[src/rtl/gin_debounce_pkg.sv]
// Shared definitions for the input-conditioning blocks.
//   state_e            : per-channel debounce FSM encoding
//   DEF_STABLE_CYCLES  : default number of stable synchronized cycles to accept a level
//   DEF_CNT_W          : default per-channel counter width
package gin_debounce_pkg;

   typedef enum logic {
      ST_STABLE = 1'b0,
      ST_COUNT  = 1'b1
   } state_e;

   localparam int DEF_STABLE_CYCLES = 4;
   localparam int DEF_CNT_W         = 16;

endpackage

[src/rtl/gin_debounce_ch.sv]
// Single-channel debouncer: two-flop synchronizer, STABLE/COUNT FSM with
// counter, registered debounced level and one-cycle rise/fall pulses.
//   clk      : system clock
//   rst_n    : asynchronous active-low reset
//   raw_i    : asynchronous raw input
//   en_i     : enable; 0 freezes the channel (FSM forced to STABLE)
//   db_o     : debounced level
//   rise_o   : one-cycle pulse on committed 0->1
//   fall_o   : one-cycle pulse on committed 1->0
//   busy_o   : channel currently in COUNT
//
// state     | meaning
// ST_STABLE | db_o matches the synchronized input (or channel disabled)
// ST_COUNT  | synchronized input differs from db_o, counting stable cycles
module gin_debounce_ch
   import gin_debounce_pkg::*;
#(
   parameter int STABLE_CYCLES = DEF_STABLE_CYCLES,
   parameter int CNT_W         = DEF_CNT_W
) (
   input  logic clk,
   input  logic rst_n,
   input  logic raw_i,
   input  logic en_i,
   output logic db_o,
   output logic rise_o,
   output logic fall_o,
   output logic busy_o
);

   localparam logic [CNT_W-1:0] CNT_LAST = CNT_W'(STABLE_CYCLES - 1);
   localparam logic [CNT_W-1:0] CNT_ONE  = CNT_W'(1);

   logic             s1_q, s2_q;
   state_e           state_q, state_d;
   logic [CNT_W-1:0] cnt_q, cnt_d;
   logic             db_q, db_d;
   logic             rise_q, rise_d;
   logic             fall_q, fall_d;
   logic             commit;

   always_ff @(posedge clk or negedge rst_n) begin
      if (!rst_n) begin
         s1_q    <= 1'b0;
         s2_q    <= 1'b0;
         state_q <= ST_STABLE;
         cnt_q   <= '0;
         db_q    <= 1'b0;
         rise_q  <= 1'b0;
         fall_q  <= 1'b0;
      end else begin
         s1_q    <= raw_i;
         s2_q    <= s1_q;
         state_q <= state_d;
         cnt_q   <= cnt_d;
         db_q    <= db_d;
         rise_q  <= rise_d;
         fall_q  <= fall_d;
      end
   end

   always_comb begin
      state_d = state_q;
      cnt_d   = cnt_q;
      db_d    = db_q;
      rise_d  = 1'b0;
      fall_d  = 1'b0;
      commit  = 1'b0;

      if (!en_i) begin
         state_d = ST_STABLE;
         cnt_d   = '0;
      end else begin
         case (state_q)
            ST_STABLE: begin
               if (s2_q != db_q) begin
                  // A single required cycle means the first differing sample is enough.
                  if (STABLE_CYCLES == 1) begin
                     commit = 1'b1;
                  end else begin
                     state_d = ST_COUNT;
                     cnt_d   = CNT_ONE;
                  end
               end else begin
                  cnt_d = '0;
               end
            end
            ST_COUNT: begin
               if (s2_q == db_q) begin
                  state_d = ST_STABLE;
                  cnt_d   = '0;
               end else if (cnt_q == CNT_LAST) begin
                  commit = 1'b1;
               end else begin
                  cnt_d = cnt_q + CNT_ONE;
               end
            end
            default: begin
               state_d = ST_STABLE;
               cnt_d   = '0;
            end
         endcase
      end

      if (commit) begin
         db_d    = s2_q;
         cnt_d   = '0;
         state_d = ST_STABLE;
         rise_d  = s2_q;
         fall_d  = ~s2_q;
      end
   end

   // state_q is the registered next state, so this is busy in registered form.
   assign busy_o = (state_q == ST_COUNT);
   assign db_o   = db_q;
   assign rise_o = rise_q;
   assign fall_o = fall_q;

endmodule

[src/rtl/gin_debounce.sv]
// Multi-channel input debouncer feeding the combinational gate blocks.
//   clk     : system clock
//   rst_n   : asynchronous active-low reset
//   raw_in  : asynchronous raw inputs, one per channel
//   en      : debounce enable; 0 freezes all channels
//   db_out  : debounced levels (db_out[0] -> gor.a, db_out[1] -> gor.b)
//   rise    : per-channel one-cycle pulse on committed 0->1
//   fall    : per-channel one-cycle pulse on committed 1->0
//   busy    : any channel currently counting
module gin_debounce
   import gin_debounce_pkg::*;
#(
   parameter int WIDTH         = 2,
   parameter int STABLE_CYCLES = DEF_STABLE_CYCLES,
   parameter int CNT_W         = DEF_CNT_W
) (
   input  logic             clk,
   input  logic             rst_n,
   input  logic [WIDTH-1:0] raw_in,
   input  logic             en,
   output logic [WIDTH-1:0] db_out,
   output logic [WIDTH-1:0] rise,
   output logic [WIDTH-1:0] fall,
   output logic             busy
);

   logic [WIDTH-1:0] busy_ch;

   for (genvar i = 0; i < WIDTH; i++) begin : g_ch
      gin_debounce_ch #(
         .STABLE_CYCLES (STABLE_CYCLES),
         .CNT_W         (CNT_W)
      ) u_ch (
         .clk    (clk),
         .rst_n  (rst_n),
         .raw_i  (raw_in[i]),
         .en_i   (en),
         .db_o   (db_out[i]),
         .rise_o (rise[i]),
         .fall_o (fall[i]),
         .busy_o (busy_ch[i])
      );
   end

   assign busy = |busy_ch;

endmodule
[config.mk]
export PLATFORM = asap7
export DESIGN_NAME = gin_debounce
export DESIGN_NICKNAME = d
export VERILOG_FILES = /design/src/rtl/gin_debounce_pkg.sv /design/src/rtl/gin_debounce_ch.sv /design/src/rtl/gin_debounce.sv
export SDC_FILE = /design/constraint.sdc
export NUM_CORES = 1
export LEC_CHECK = 0
export BUFFER_PORTS_ARGS = -buffer_cell BUFx4_ASAP7_75t_R
export CAP_MARGIN = 20
export CORE_AREA = 1 1 12.4 12.6
export CORNER = WC
export CTS_CLUSTER_DIAMETER = 5
export DETAILED_ROUTE_END_ITERATION = 16
export DIE_AREA = 0 0 13.4 13.6
export PLACE_DENSITY_LB_ADDON = 0.2
export SYNTH_ARGS = -nofsm -noshare
export SYNTH_HDL_FRONTEND = slang
export SYNTH_HIERARCHICAL = 1
export SYNTH_MINIMUM_KEEP_SIZE = 0
export SYNTH_SLANG_ARGS = --single-unit
[constraint.sdc]
# times in ps, capacitances in fF
create_clock -name clk -period 475 [get_ports clk]
set_input_delay 47.5 -clock clk [delete_from_list [all_inputs] [get_ports clk]]
set_output_delay 47.5 -clock clk [all_outputs]
set_load 1 [all_outputs]
# Word-level counts from Yosys, hierarchy flattened
# Cells that the tools add are included.
[word_totals]
regBits = 44
latch_bits = 0
ram_bits = 0
rom_bits = 0
out_inout_bits = 7
wordCells = 63
n_memories = 0
[op_classes]
n_addsub = 2
multipliers = 0
div = 0
magnitude_cmp = 0
n_eq_ne = 8
shift = 0
n_mux = 34
bitwise_logic = 4
reduce_logical = 1
[ops]
columns = ["cell", "count"]
rows = [
  ["16-bit 2-to-1 mux", 8],
  ["16-bit one-hot mux with 2 select lines", 2],
  ["16-bit by 1-bit adder with 16-bit output (second input constant)", 2],
  ["16-bit by 2-bit == test with 1-bit output (second input constant)", 2],
  ["1-bit 2-to-1 mux", 22],
  ["5-bit != test (second input constant)", 2],
  ["1-bit NOT", 4],
  ["1-bit one-hot mux with 2 select lines", 2],
  ["1-bit == test", 2],
  ["1-bit != test", 2],
  ["2-bit OR reduction", 1],
]

# Depth between registers and ports, before layout
# Gate-level depths: netlist (run 1).
[depth]
word_depth = 6
ltp_mapped = 6
ltp_nobuf = 4

# Modules after synthesis
# The synthesis (run 1) kept the hierarchy.
[by_module_without_submodules]
columns = ["module", "instances", "cells_each", "area_each_um2", "seq_area_each_um2"]
rows = [
  ["gin_debounce_ch", 2, 94, 15.630, 8.340],
  ["gin_debounce", 1, 1, 0.175, 0.000],
]

# Least setup slack after synthesis (run 1)
# OpenSTA, ideal clock, no wires.
[synth_timing]
path_kind = "reg-to-reg"
from = "reg g_ch[0].u_ch.cnt_q[0]"
to = "reg g_ch[0].u_ch.cnt_q[14]"
arrival_time_ps = 373.4
t_required_ps = 442.5
slack_ps = 69.2
stages_incl_launch_ff = 7
path_buffers = 2
period_less_slack_ps = 405.8
cell_sequence = "DFFASRHQNx1 > OR5x1 > BUFx3 > OR3x1 > OAI21x1 > OA211x2 > BUFx6f"
[synth_via]
elab_chain_len = 6
word_cells_on_any_way = 12
[synth_lines]
columns = ["item", "line", "rtl"]
rows = [
  ["start: declaration", "gin_debounce_ch.sv:36", "logic [CNT_W-1:0] cnt_q, cnt_d;"],
  ["start signal: assignment", "gin_debounce_ch.sv:55", "cnt_q <= cnt_d;"],
  ["16-bit by 1-bit adder with 16-bit output or 16-bit by 2-bit == test with 1-bit output (tied branches)", "gin_debounce_ch.sv:95, gin_debounce_ch.sv:92", ""],
  ["16-bit 2-to-1 mux or 1-bit 2-to-1 mux (tied branches)", "gin_debounce_ch.sv:92", "end else if (cnt_q == CNT_LAST) begin"],
  ["16-bit 2-to-1 mux or 1-bit 2-to-1 mux (tied branches)", "gin_debounce_ch.sv:89", "if (s2_q == db_q) begin"],
  ["16-bit one-hot mux with 2 select lines or 1-bit 2-to-1 mux (tied branches)", "gin_debounce_ch.sv:74", "case (state_q)"],
  ["16-bit 2-to-1 mux or 1-bit 2-to-1 mux (tied branches)", "gin_debounce_ch.sv:70", "if (!en_i) begin"],
  ["16-bit 2-to-1 mux *", "gin_debounce_ch.sv:105", "if (commit) begin"],
  ["named net g_ch[0].u_ch.cnt_d[14]", "gin_debounce_ch.sv:36", ""],
]
# Mark *: on every way through the listed nets, which the timed path passes. The rest lies on a longest branch. The select of a mux whose other input is x is not followed.
# A chain may end at the register's enable or synchronous reset.

# Worst setup path in the final report (run 1)
[layout_timing]
from = "reg g_ch[0].u_ch.cnt_q[1]"
to = "reg g_ch[0].u_ch.cnt_q[13]"
# Same word-level chain as after synthesis.

==> results of run 1 <==
how the worst max path moves through the flow:
stage                                               start                               end  slack [ps]  cells after the start
after global placement    g_ch[0].u_ch/cnt_q[1]$_DFF_PN0_  g_ch[0].u_ch/cnt_q[13]$_DFF_PN0_          51                      4
after global routing          g_ch[0].u_ch/s2_q$_DFF_PN0_  g_ch[0].u_ch/cnt_q[15]$_DFF_PN0_          35                      5
after detailed placement  g_ch[0].u_ch/cnt_q[1]$_DFF_PN0_  g_ch[0].u_ch/cnt_q[13]$_DFF_PN0_          50                      4
after floorplan           g_ch[0].u_ch/cnt_q[0]$_DFF_PN0_  g_ch[0].u_ch/cnt_q[14]$_DFF_PN0_          69                      6
final                     g_ch[0].u_ch/cnt_q[1]$_DFF_PN0_  g_ch[0].u_ch/cnt_q[13]$_DFF_PN0_          50                      4
after CTS                 g_ch[0].u_ch/cnt_q[1]$_DFF_PN0_  g_ch[0].u_ch/cnt_q[13]$_DFF_PN0_          49                      4
worst reg2reg max path, delay by kind of cell (launching register included):
| kind | cells | stage delay [ps] |
|---|---|---|
| simple gates | 3 | 223 |
| xor+xnor | 1 | 56 |
| flops | 1 | 123 |
cell families after synthesis:
kind of cell / synth area share (%)
AOI/OAI and AO/OA: 7.050
buffers and inverters: 5.009
and+or+nand+nor: 30.52
xor gates and xnor gates: 4.082
DFF: 53.06
other: 0.2783
layout by cell type (no fill, tap or decap):
cell type	instances
AND5x2	2
NAND2x1	16
OR5x1	4
OR4x1	6
TIEHIx1	44
NOR2x1	4
OAI21x1	10
BUFx10	1
AND3x2	4
OA211x2	4
XOR2x2	8
AND3x1	20
INVx3	1
BUFx2	15
OR2x6	1
BUFx4	16
AOI21x1	2
NAND3x1	2
AOI211x1	2
INVx1	10
OR2x2	6
DFFASRHQNx1	44
OR3x1	16
AND4x1	6
AND2x2	6
AND4x2	4
through the flow:
stage / total power [W] / utilization (%) / instances
final: 0.0001137 / 29.23 / 338
after global routing: 0.0001186 / 29.23 / 338
after CTS: 0.0001155 / 29.17 / 337
after detailed placement: 0.00006255 / 28.22 / 324
after global placement: 0.00006253 / 28.22 / 324
after floorplan: 0.00005894 / - / 231
power breakdown:
group	switching [W]	internal, W	leakage [nW]
sequential	0.000000819	0.0000512	85.6
combinational	0.00000581	0.00000329	262
clock	0.0000281	0.0000241	14.5
state kept, by name, summed over array words and instances, names as in the netlist:
register	cells
g_ch.u_ch/busy_o	2
g_ch.u_ch/cnt_q	32
g_ch.u_ch/db_o	2
g_ch.u_ch/fall_o	2
g_ch.u_ch/rise_o	2
g_ch.u_ch/s1_q	2
g_ch.u_ch/s2_q	2
per-layer routing:
metal  up-vias  global-route usage [%]  share of wire [%]
M3          59                   7.174                 47
M4          12                   1.143                5.0
M6           0                       0                  0
M5           0                   1.516                2.5
M7           -                       0                  0
M2        1116                   8.983                 45
M1         744                       -                  -
cell type report:
cell class	count	area, um^2	area share [%]
Inverter	10	0.4374	1.164
Tap cell	84	2.449	6.517
Tie cell	44	1.925	5.120
Multi-Input combinational cell	123	13.09	34.83
Clock inverter	1	0.07290	0.1939
Timing Repair Buffer	25	2.143	5.702
Sequential cell	44	16.68	44.38
Clock buffer	7	0.7873	2.095
timing repair:
| item | CTS | global route |
|---|---|---|
| hold buffers | 5 | 1 |
| setup endpoints to repair | 0 | 0 |
| endpoints found under the hold margin | 46 | 1 |
==> flow_summary.ini, run 1 <==
[run_status]
status = finished, final reports clean

[timing]
finalHoldViolCount = 0
setup_viol = 0
finalCriticalPeriod_ps = 425.4
fin_skew_ps = 6.387
postLayoutSetupSlackWorst_ps = 49.63
holdWs_ps = 14.34
worst_slew_pin_slew_ps = 165.7
setup_tns_ps = 0
fmax_mhz = 2351
slew_violations = 0
slew_headroom_pct = 48.22
rsz0062_at_grt = no
finalCritPeriodShare_pct = 89.55

[worst_setup_path]
r2r-start = g_ch[0].u_ch/cnt_q[1]$_DFF_PN0_
end_kind = register
cp_max_fo = 9
cp_slowest_cell = DFFASRHQNx1
max_stage_delay_ps = 123
reg2reg_slack_ps = 50
crit_path_start_kind = register
crit_family = simple AND/OR/NAND/NOR gates
crit_type = register to register
worst_ep_arrival_time_ps = 483
worst-path-buf-inv = 0
path_cells = OR5x1 > OR3x1 > XOR2x2 > AND2x2
rr_worst_depth = 4
cp.required_ps = 532
r2r_end = g_ch[0].u_ch/cnt_q[13]$_DFF_PN0_

[hold_path]
hold_class = input pin to async pin

[power_and_ir_drop]
power.density_nw_per_um2 = 3026
peakVddDrop_mv = 1.099
p_leak_nw = 362.5

[yosys]
synth_area_leaders = DFFASRHQNx1 (53%), AND3x1 (5.6%), NAND2x1 (4.5%)
syn_area_per_cell_um2 = 0.1663
yosysTopAreaCellShare_pct = 53.06
yosysTopAreaCell = DFFASRHQNx1
synth_cell_types = 26
yosys_warnings = 34
synthFlopType = DFFASRHQNx1
ys_async_sr_fraction_pct = 100.0
ys_seq_elements = 44
ys_top_cells_by_count = DFFASRHQNx1 (44), AND3x1 (20), NAND2x1 (16), OR3x1 (16)
netlist_area_um2 = 31.43
synthCells = 189
ys_seq_area_share_pct = 53.06
synth.most_common_cell = DFFASRHQNx1

[place]
numPortBuffers = 11
gp_congestion = 0.4964
place_area_um2 = 36.29
hpwl_um = 362.3
post-place-ws_ps = 50.23

[clock_network]
cts_buffer_depth = 2
cts_root_buf = BUFx4
clkSlewWorstSetupHoldPaths_ps = 39
cts_buffers = 5
postCtsSetupRepairBufs = 0
cts_resized = 0
cts_sinks = 44
clkLatencyLatePin_ps = 83
htree_levels = 2
cts_tree = done

[global_route]
grt_pass1_wl_um = 878
grtUsageTotal_pct = 3.832
overflow = 0
grt_pass1_vias = 1834
grt_max_degree = 45

[layout]
nets = 258
fillers = 602
area_growth_syn_to_layout_pct = 19.57
diodes = 0
finish.instance_area_um2 = 37.59
layout-drive-gt1-share_pct = 26.77

[detailed_routing]
m4_length_um = 26
antenna_left = 0
first_pass_iters = 4
wl_per_cell_um = 1.530
drt-total-wl_um = 517
viasPerCell = 5.713
drt_iter0_markers = 44
wl_m3_um = 241
drcViolationCount = 0
via_count = 1931
wl_m2_um = 235

[die]
die_h_um = 13.60
coreArea_um2 = 128.6
io_pins = 12
start_util_pct = 24.44
rows = 42
fp.dieArea_um2 = 182.2
die_w_um = 13.40

[job]
cap_violations = 0
Note: power is estimated with default switching activity, not from simulation.
==> inputs of run 2 (changes only) <==
- CORE_AREA: 1 1 12.4 12.6 -> 1 1 8.6 8.8
- DIE_AREA: 0 0 13.4 13.6 -> 0 0 9.6 9.8
- GPL_ROUTABILITY_DRIVEN: default -> 0
==> run 2 against run 1 <==
Compared with the run above:
- sequential power about the same
- first-iteration DRC count increased by 91%
- hold slack got worse by 7.9 ps
- non-clock buffer count down 1
- sequential share of layout area up 1.1 points
- clock skew up 3.2 ps
- cell area shrank 2.5%
- clock-buffer cell count stayed put
- register-to-register slack got worse by 2 ps
- die area down 48%
- critical path depth stayed put
- largest power group is now sequential cells
==> flow_summary.ini, run 2 (same netlist as run 1, synthesis figures left out) <==
[clock_network]
clkLatencyLatePin_ps = 83
postCtsSetupRepairBufs = 0
cts_tree = done
cts_root_buf = BUFx2
cts_buffers = 5
cts_sinks = 44
cts_buffer_depth = 2
htree_levels = 2
clkSlewWorstSetupHoldPaths_ps = 62
cts_resized = 0

[detailed_routing]
first_pass_iters = 3
wl_per_cell_um = 1.447
via_count = 1908
drt-total-wl_um = 447
drt_iter0_markers = 84
antenna_left = 0
viasPerCell = 6.175
drcViolationCount = 0

[power_and_ir_drop]
peakVddDrop_mv = 0.9116
power.density_nw_per_um2 = 2889
p_leak_nw = 361.9

[die]
rows = 28
coreArea_um2 = 57.15
fp.dieArea_um2 = 94.08
die_h_um = 9.800
io_pins = 12
start_util_pct = 55.00
die_w_um = 9.600

[global_route]
grtUsageTotal_pct = 6.366
grt_max_degree = 45
grt_pass1_wl_um = 779
grt_pass1_vias = 1727
overflow = 0

[timing]
slew_violations = 0
finalCritPeriodShare_pct = 89.89
worst_slew_pin_slew_ps = 152.4
setup_tns_ps = 0
fin_skew_ps = 9.559
rsz0062_at_grt = no
holdWs_ps = 6.423
setup_viol = 0
finalHoldViolCount = 0
slew_headroom_pct = 52.38
fmax_mhz = 2342
finalCriticalPeriod_ps = 427.0

[job]
cap_violations = 0

[layout]
layout_common_cells = DFFASRHQNx1 (44), TIEHIx1 (44), AND3x1 (20)
nets = 257
top_register = g_ch.u_ch/cnt_q
largest_register_ffs = 32
diodes = 0
layout-drive-gt1-share_pct = 26.48
area_growth_syn_to_layout_pct = 16.56
utilization_pct = 64.11

[worst_setup_path]
cp_max_fo = 9
worst_ep_arrival_time_ps = 492
crit_type = register to register
end_kind = register
crit_path_start_kind = register
cp.required_ps = 540

[run_status]
status = finished, final reports clean

[place]
hpwl_um = 320.4
numPortBuffers = 11

[hold_path]
hold_class = input pin to async pin
## run 2: cell types whose count changed in the layout (fill, tap and decap cells not counted)
cell,previous run,this run
BUFx6f,0,1
BUFx4,16,11
BUFx3,0,1
BUFx2,15,17
## run 2: cell type report
| type | instances | area (um^2) |
|---|---|---|
| sequential | 44 | 16.68 |
| clock inverter | 1 | 0.07290 |
| clock buffer | 7 | 0.6415 |
| tap | 56 | 1.633 |
| inverter | 10 | 0.4374 |
| multi-input combinational | 123 | 13.09 |
| timing repair buffer | 24 | 2.158 |
| tie | 44 | 1.925 |
| fill | 335 | 20.51 |
## run 2: stage by stage
stage | total power (W) | setup slack (ps) | area [um^2] | cells
2_1_floorplan | 0.00005894 | 69.17 | 33.27 | 231
3_3_place_gp | 0.00006236 | 57.64 | 35.49 | 295
3_5_place_dp | 0.00006237 | 52.32 | 35.49 | 295
4_1_cts | 0.0001066 | 49.07 | 36.64 | 309
5_1_grt | 0.0001101 | 38.99 | 36.64 | 309
6_report | 0.0001058 | 48.01 | 36.64 | 309
## run 2: path summary, 6_finish.rpt
| path | startpoint | end | cells past startpoint | slack (ps) |
|---|---|---|---|---|
| max | g_ch[0].u_ch/cnt_q[1]$_DFF_PN0_ | g_ch[0].u_ch/cnt_q[13]$_DFF_PN0_ | 4 | 48 |
| min | rst_n | g_ch[0].u_ch/cnt_q[9]$_DFF_PN0_ | 2 | 6 |
| max reg2reg | g_ch[0].u_ch/cnt_q[1]$_DFF_PN0_ | g_ch[0].u_ch/cnt_q[13]$_DFF_PN0_ | 4 | 48 |
| min reg2reg | g_ch[0].u_ch/s1_q$_DFF_PN0_ | g_ch[0].u_ch/s2_q$_DFF_PN0_ | 1 | 59 |
| max in group asynchronous | rst_n | g_ch[0].u_ch/cnt_q[4]$_DFF_PN0_ | 2 | 419 |
| min in group clk | raw_in[1] | g_ch[1].u_ch/s1_q$_DFF_PN0_ | 3 | 19 |
## run 2: per-layer routing
layer | track usage (%) | vias up | wire (um)
M3 | 11.67 | 76 | 214
M5 | 1.918 | 0 | 9
M7 | 0 | - | 0
M4 | 2.148 | 11 | 36
M1 | - | 742 | -
M6 | 0 | 0 | 0
M2 | 15.77 | 1079 | 187
## run 2: power by group
group	switching (W)	total [W]	internal (W)
Clock	0.0000269	0.0000446	0.0000177
Sequential	0.000000752	0.0000519	0.0000511
Combinational	0.00000574	0.00000935	0.00000334
## run 2: critical path: stages (launching register included)
cell	delay (ps)
DFFASRHQNx1	131
OR5x1	120
OR3x1	72
XOR2x2	56
AND2x2	28
## run 2: what timing repair did
item | in CTS | in global routing
hold endpoints to repair | 50 | 0
setup endpoints to repair | 0 | 0
hold buffers | 6 | 0
==> inputs of run 3 (changes only) <==
- BUFFER_PORTS_ARGS: -buffer_cell BUFx4_ASAP7_75t_R -> -buffer_cell BUFx2_ASAP7_75t_R
==> run 3 against run 2 <==
Compared with the run above:
- combinational power is 2.8% lower
- critical path depth is the same
- maximum frequency is 0.68% lower
- highest routed layer unchanged
- critical path type unchanged
- cell area fell by 0.72%
- power down 2.5%
- global-route usage grew 0.12 points
- cell count increased by 0.65%
- largest power group unchanged
- sequential cell count unchanged
==> flow_summary.ini, run 3 (same netlist as run 1, synthesis figures left out) <==
[timing]
rsz0062_at_grt = no
fmax_mhz = 2326
postLayoutSetupSlackWorst_ps = 45.07
slew_headroom_pct = 50.69
finalCriticalPeriod_ps = 429.9
finalCritPeriodShare_pct = 90.51
setup_tns_ps = 0
fin_skew_ps = 9.697
setup_viol = 0
finalHoldViolCount = 0
slew_violations = 0
worst_slew_pin_slew_ps = 157.8

[clock_network]
htree_levels = 2
cts_sinks = 44
cts_root_buf = BUFx2
clkSlewWorstSetupHoldPaths_ps = 54
cts_buffers = 5
cts_resized = 0
cts_buffer_depth = 2
cts_tree = done
clkLatencyLatePin_ps = 80

[worst_setup_path]
path_cells = OR5x1 > OR3x1 > XOR2x2 > AND2x2
worst_ep_arrival_time_ps = 485
critPathLaunch = g_ch[0].u_ch/cnt_q[1]$_DFF_PN0_
crit_path_start_kind = register
crit_type = register to register
r2r-start = g_ch[0].u_ch/cnt_q[1]$_DFF_PN0_
r2r_end = g_ch[0].u_ch/cnt_q[13]$_DFF_PN0_
setup.worst_path.end = g_ch[0].u_ch/cnt_q[13]$_DFF_PN0_
rr_worst_depth = 4
cp.required_ps = 530
end_kind = register
cp_slowest_cell = DFFASRHQNx1
reg2reg_slack_ps = 45
max_stage_delay_ps = 128
cp_max_fo = 9

[layout]
utilization_pct = 63.65
nets = 259
layout_common_cells = DFFASRHQNx1 (44), TIEHIx1 (44), BUFx2 (31)
top_register = g_ch.u_ch/cnt_q
largest_register_ffs = 32
fillers = 322
diodes = 0
layout-drive-gt1-share_pct = 27.06
area_growth_syn_to_layout_pct = 15.73
finish.instance_area_um2 = 36.38

[detailed_routing]
via_count = 1950
first_pass_iters = 4
drt_iter0_markers = 75
antenna_left = 0
wl_per_cell_um = 1.514
drcViolationCount = 0
drt-total-wl_um = 471
viasPerCell = 6.270

[global_route]
grt_pass1_vias = 1793
overflow = 0
grtUsageTotal_pct = 6.482
grt_max_degree = 25
grt_pass1_wl_um = 790

[die]
io_pins = 12
die_w_um = 9.600
fp.dieArea_um2 = 94.08
die_h_um = 9.800
rows = 28
coreArea_um2 = 57.15
start_util_pct = 55.00

[hold_path]
hold_class = input pin to async pin

[run_status]
status = finished, final reports clean

[place]
post-place-ws_ps = 51.11
numPortBuffers = 11
hpwl_um = 352.8
place_area_um2 = 35.25

[power_and_ir_drop]
totalPowerFinal_w = 0.0001032
power.density_nw_per_um2 = 2837
p_leak_nw = 346.8
peakVddDrop_mv = 1.023

[job]
cap_violations = 0
[run 3: layer usage]
metal	up-vias	global-route usage, %	wire length, um
M1	746	-	-
M6	0	0	0
M3	100	12.33	235
M5	0	1.517	7
M2	1093	15.86	184
M7	-	0	0
M4	11	2.237	43
[run 3: metrics by stage]
step,hold slack [ps],std cells
global placement,54.40,297
floorplan,19.25,231
CTS,4.992,311
global route,2.339,311
detailed placement,54.68,297
finish,4.976,311
[run 3: worst min-delay path by stage]
stage                     slack, ps                          endpoint  depth (start not counted)       from
after floorplan                  19     g_ch[0].u_ch/busy_o$_DFF_PN0_                          0      rst_n
after global placement           54       g_ch[0].u_ch/s1_q$_DFF_PN0_                          1  raw_in[0]
after detailed placement         55       g_ch[0].u_ch/s1_q$_DFF_PN0_                          1  raw_in[0]
after global routing              2  g_ch[0].u_ch/cnt_q[15]$_DFF_PN0_                          2      rst_n
after CTS                         5   g_ch[0].u_ch/cnt_q[5]$_DFF_PN0_                          2      rst_n
final                             5   g_ch[0].u_ch/cnt_q[5]$_DFF_PN0_                          2      rst_n
[run 3: final cells by class]
class	count	area, um^2	share of cell area [%]
flip-flops and latches	44	16.68	45.85
multi-input cells	123	13.09	35.99
tie cells	44	1.925	5.291
repair buffers	26	1.925	5.291
clock buffers	8	0.6853	1.884
well taps	56	1.633	4.489
inverters	10	0.4374	1.202
[run 3: timing repair]
action                                 4_1_cts  5_1_grt
endpoints found under the hold margin       29        0
hold buffers                                 6        0
setup buffers                                0        0
[run 3: worst max-delay path: cells and delay by family, from the launching register on]
family	cells	cell delay [ps]
DFF	1	128
and+or+nand+nor	3	222
xor gates and xnor gates	1	57
[run 3: power breakdown]
group	total (W)	internal (W)	switching, W	leakage, nW
Combinational	0.00000909	0.00000300	0.00000584	251
Sequential	0.0000520	0.0000511	0.000000837	85.6
Clock	0.0000421	0.0000171	0.0000250	9.90
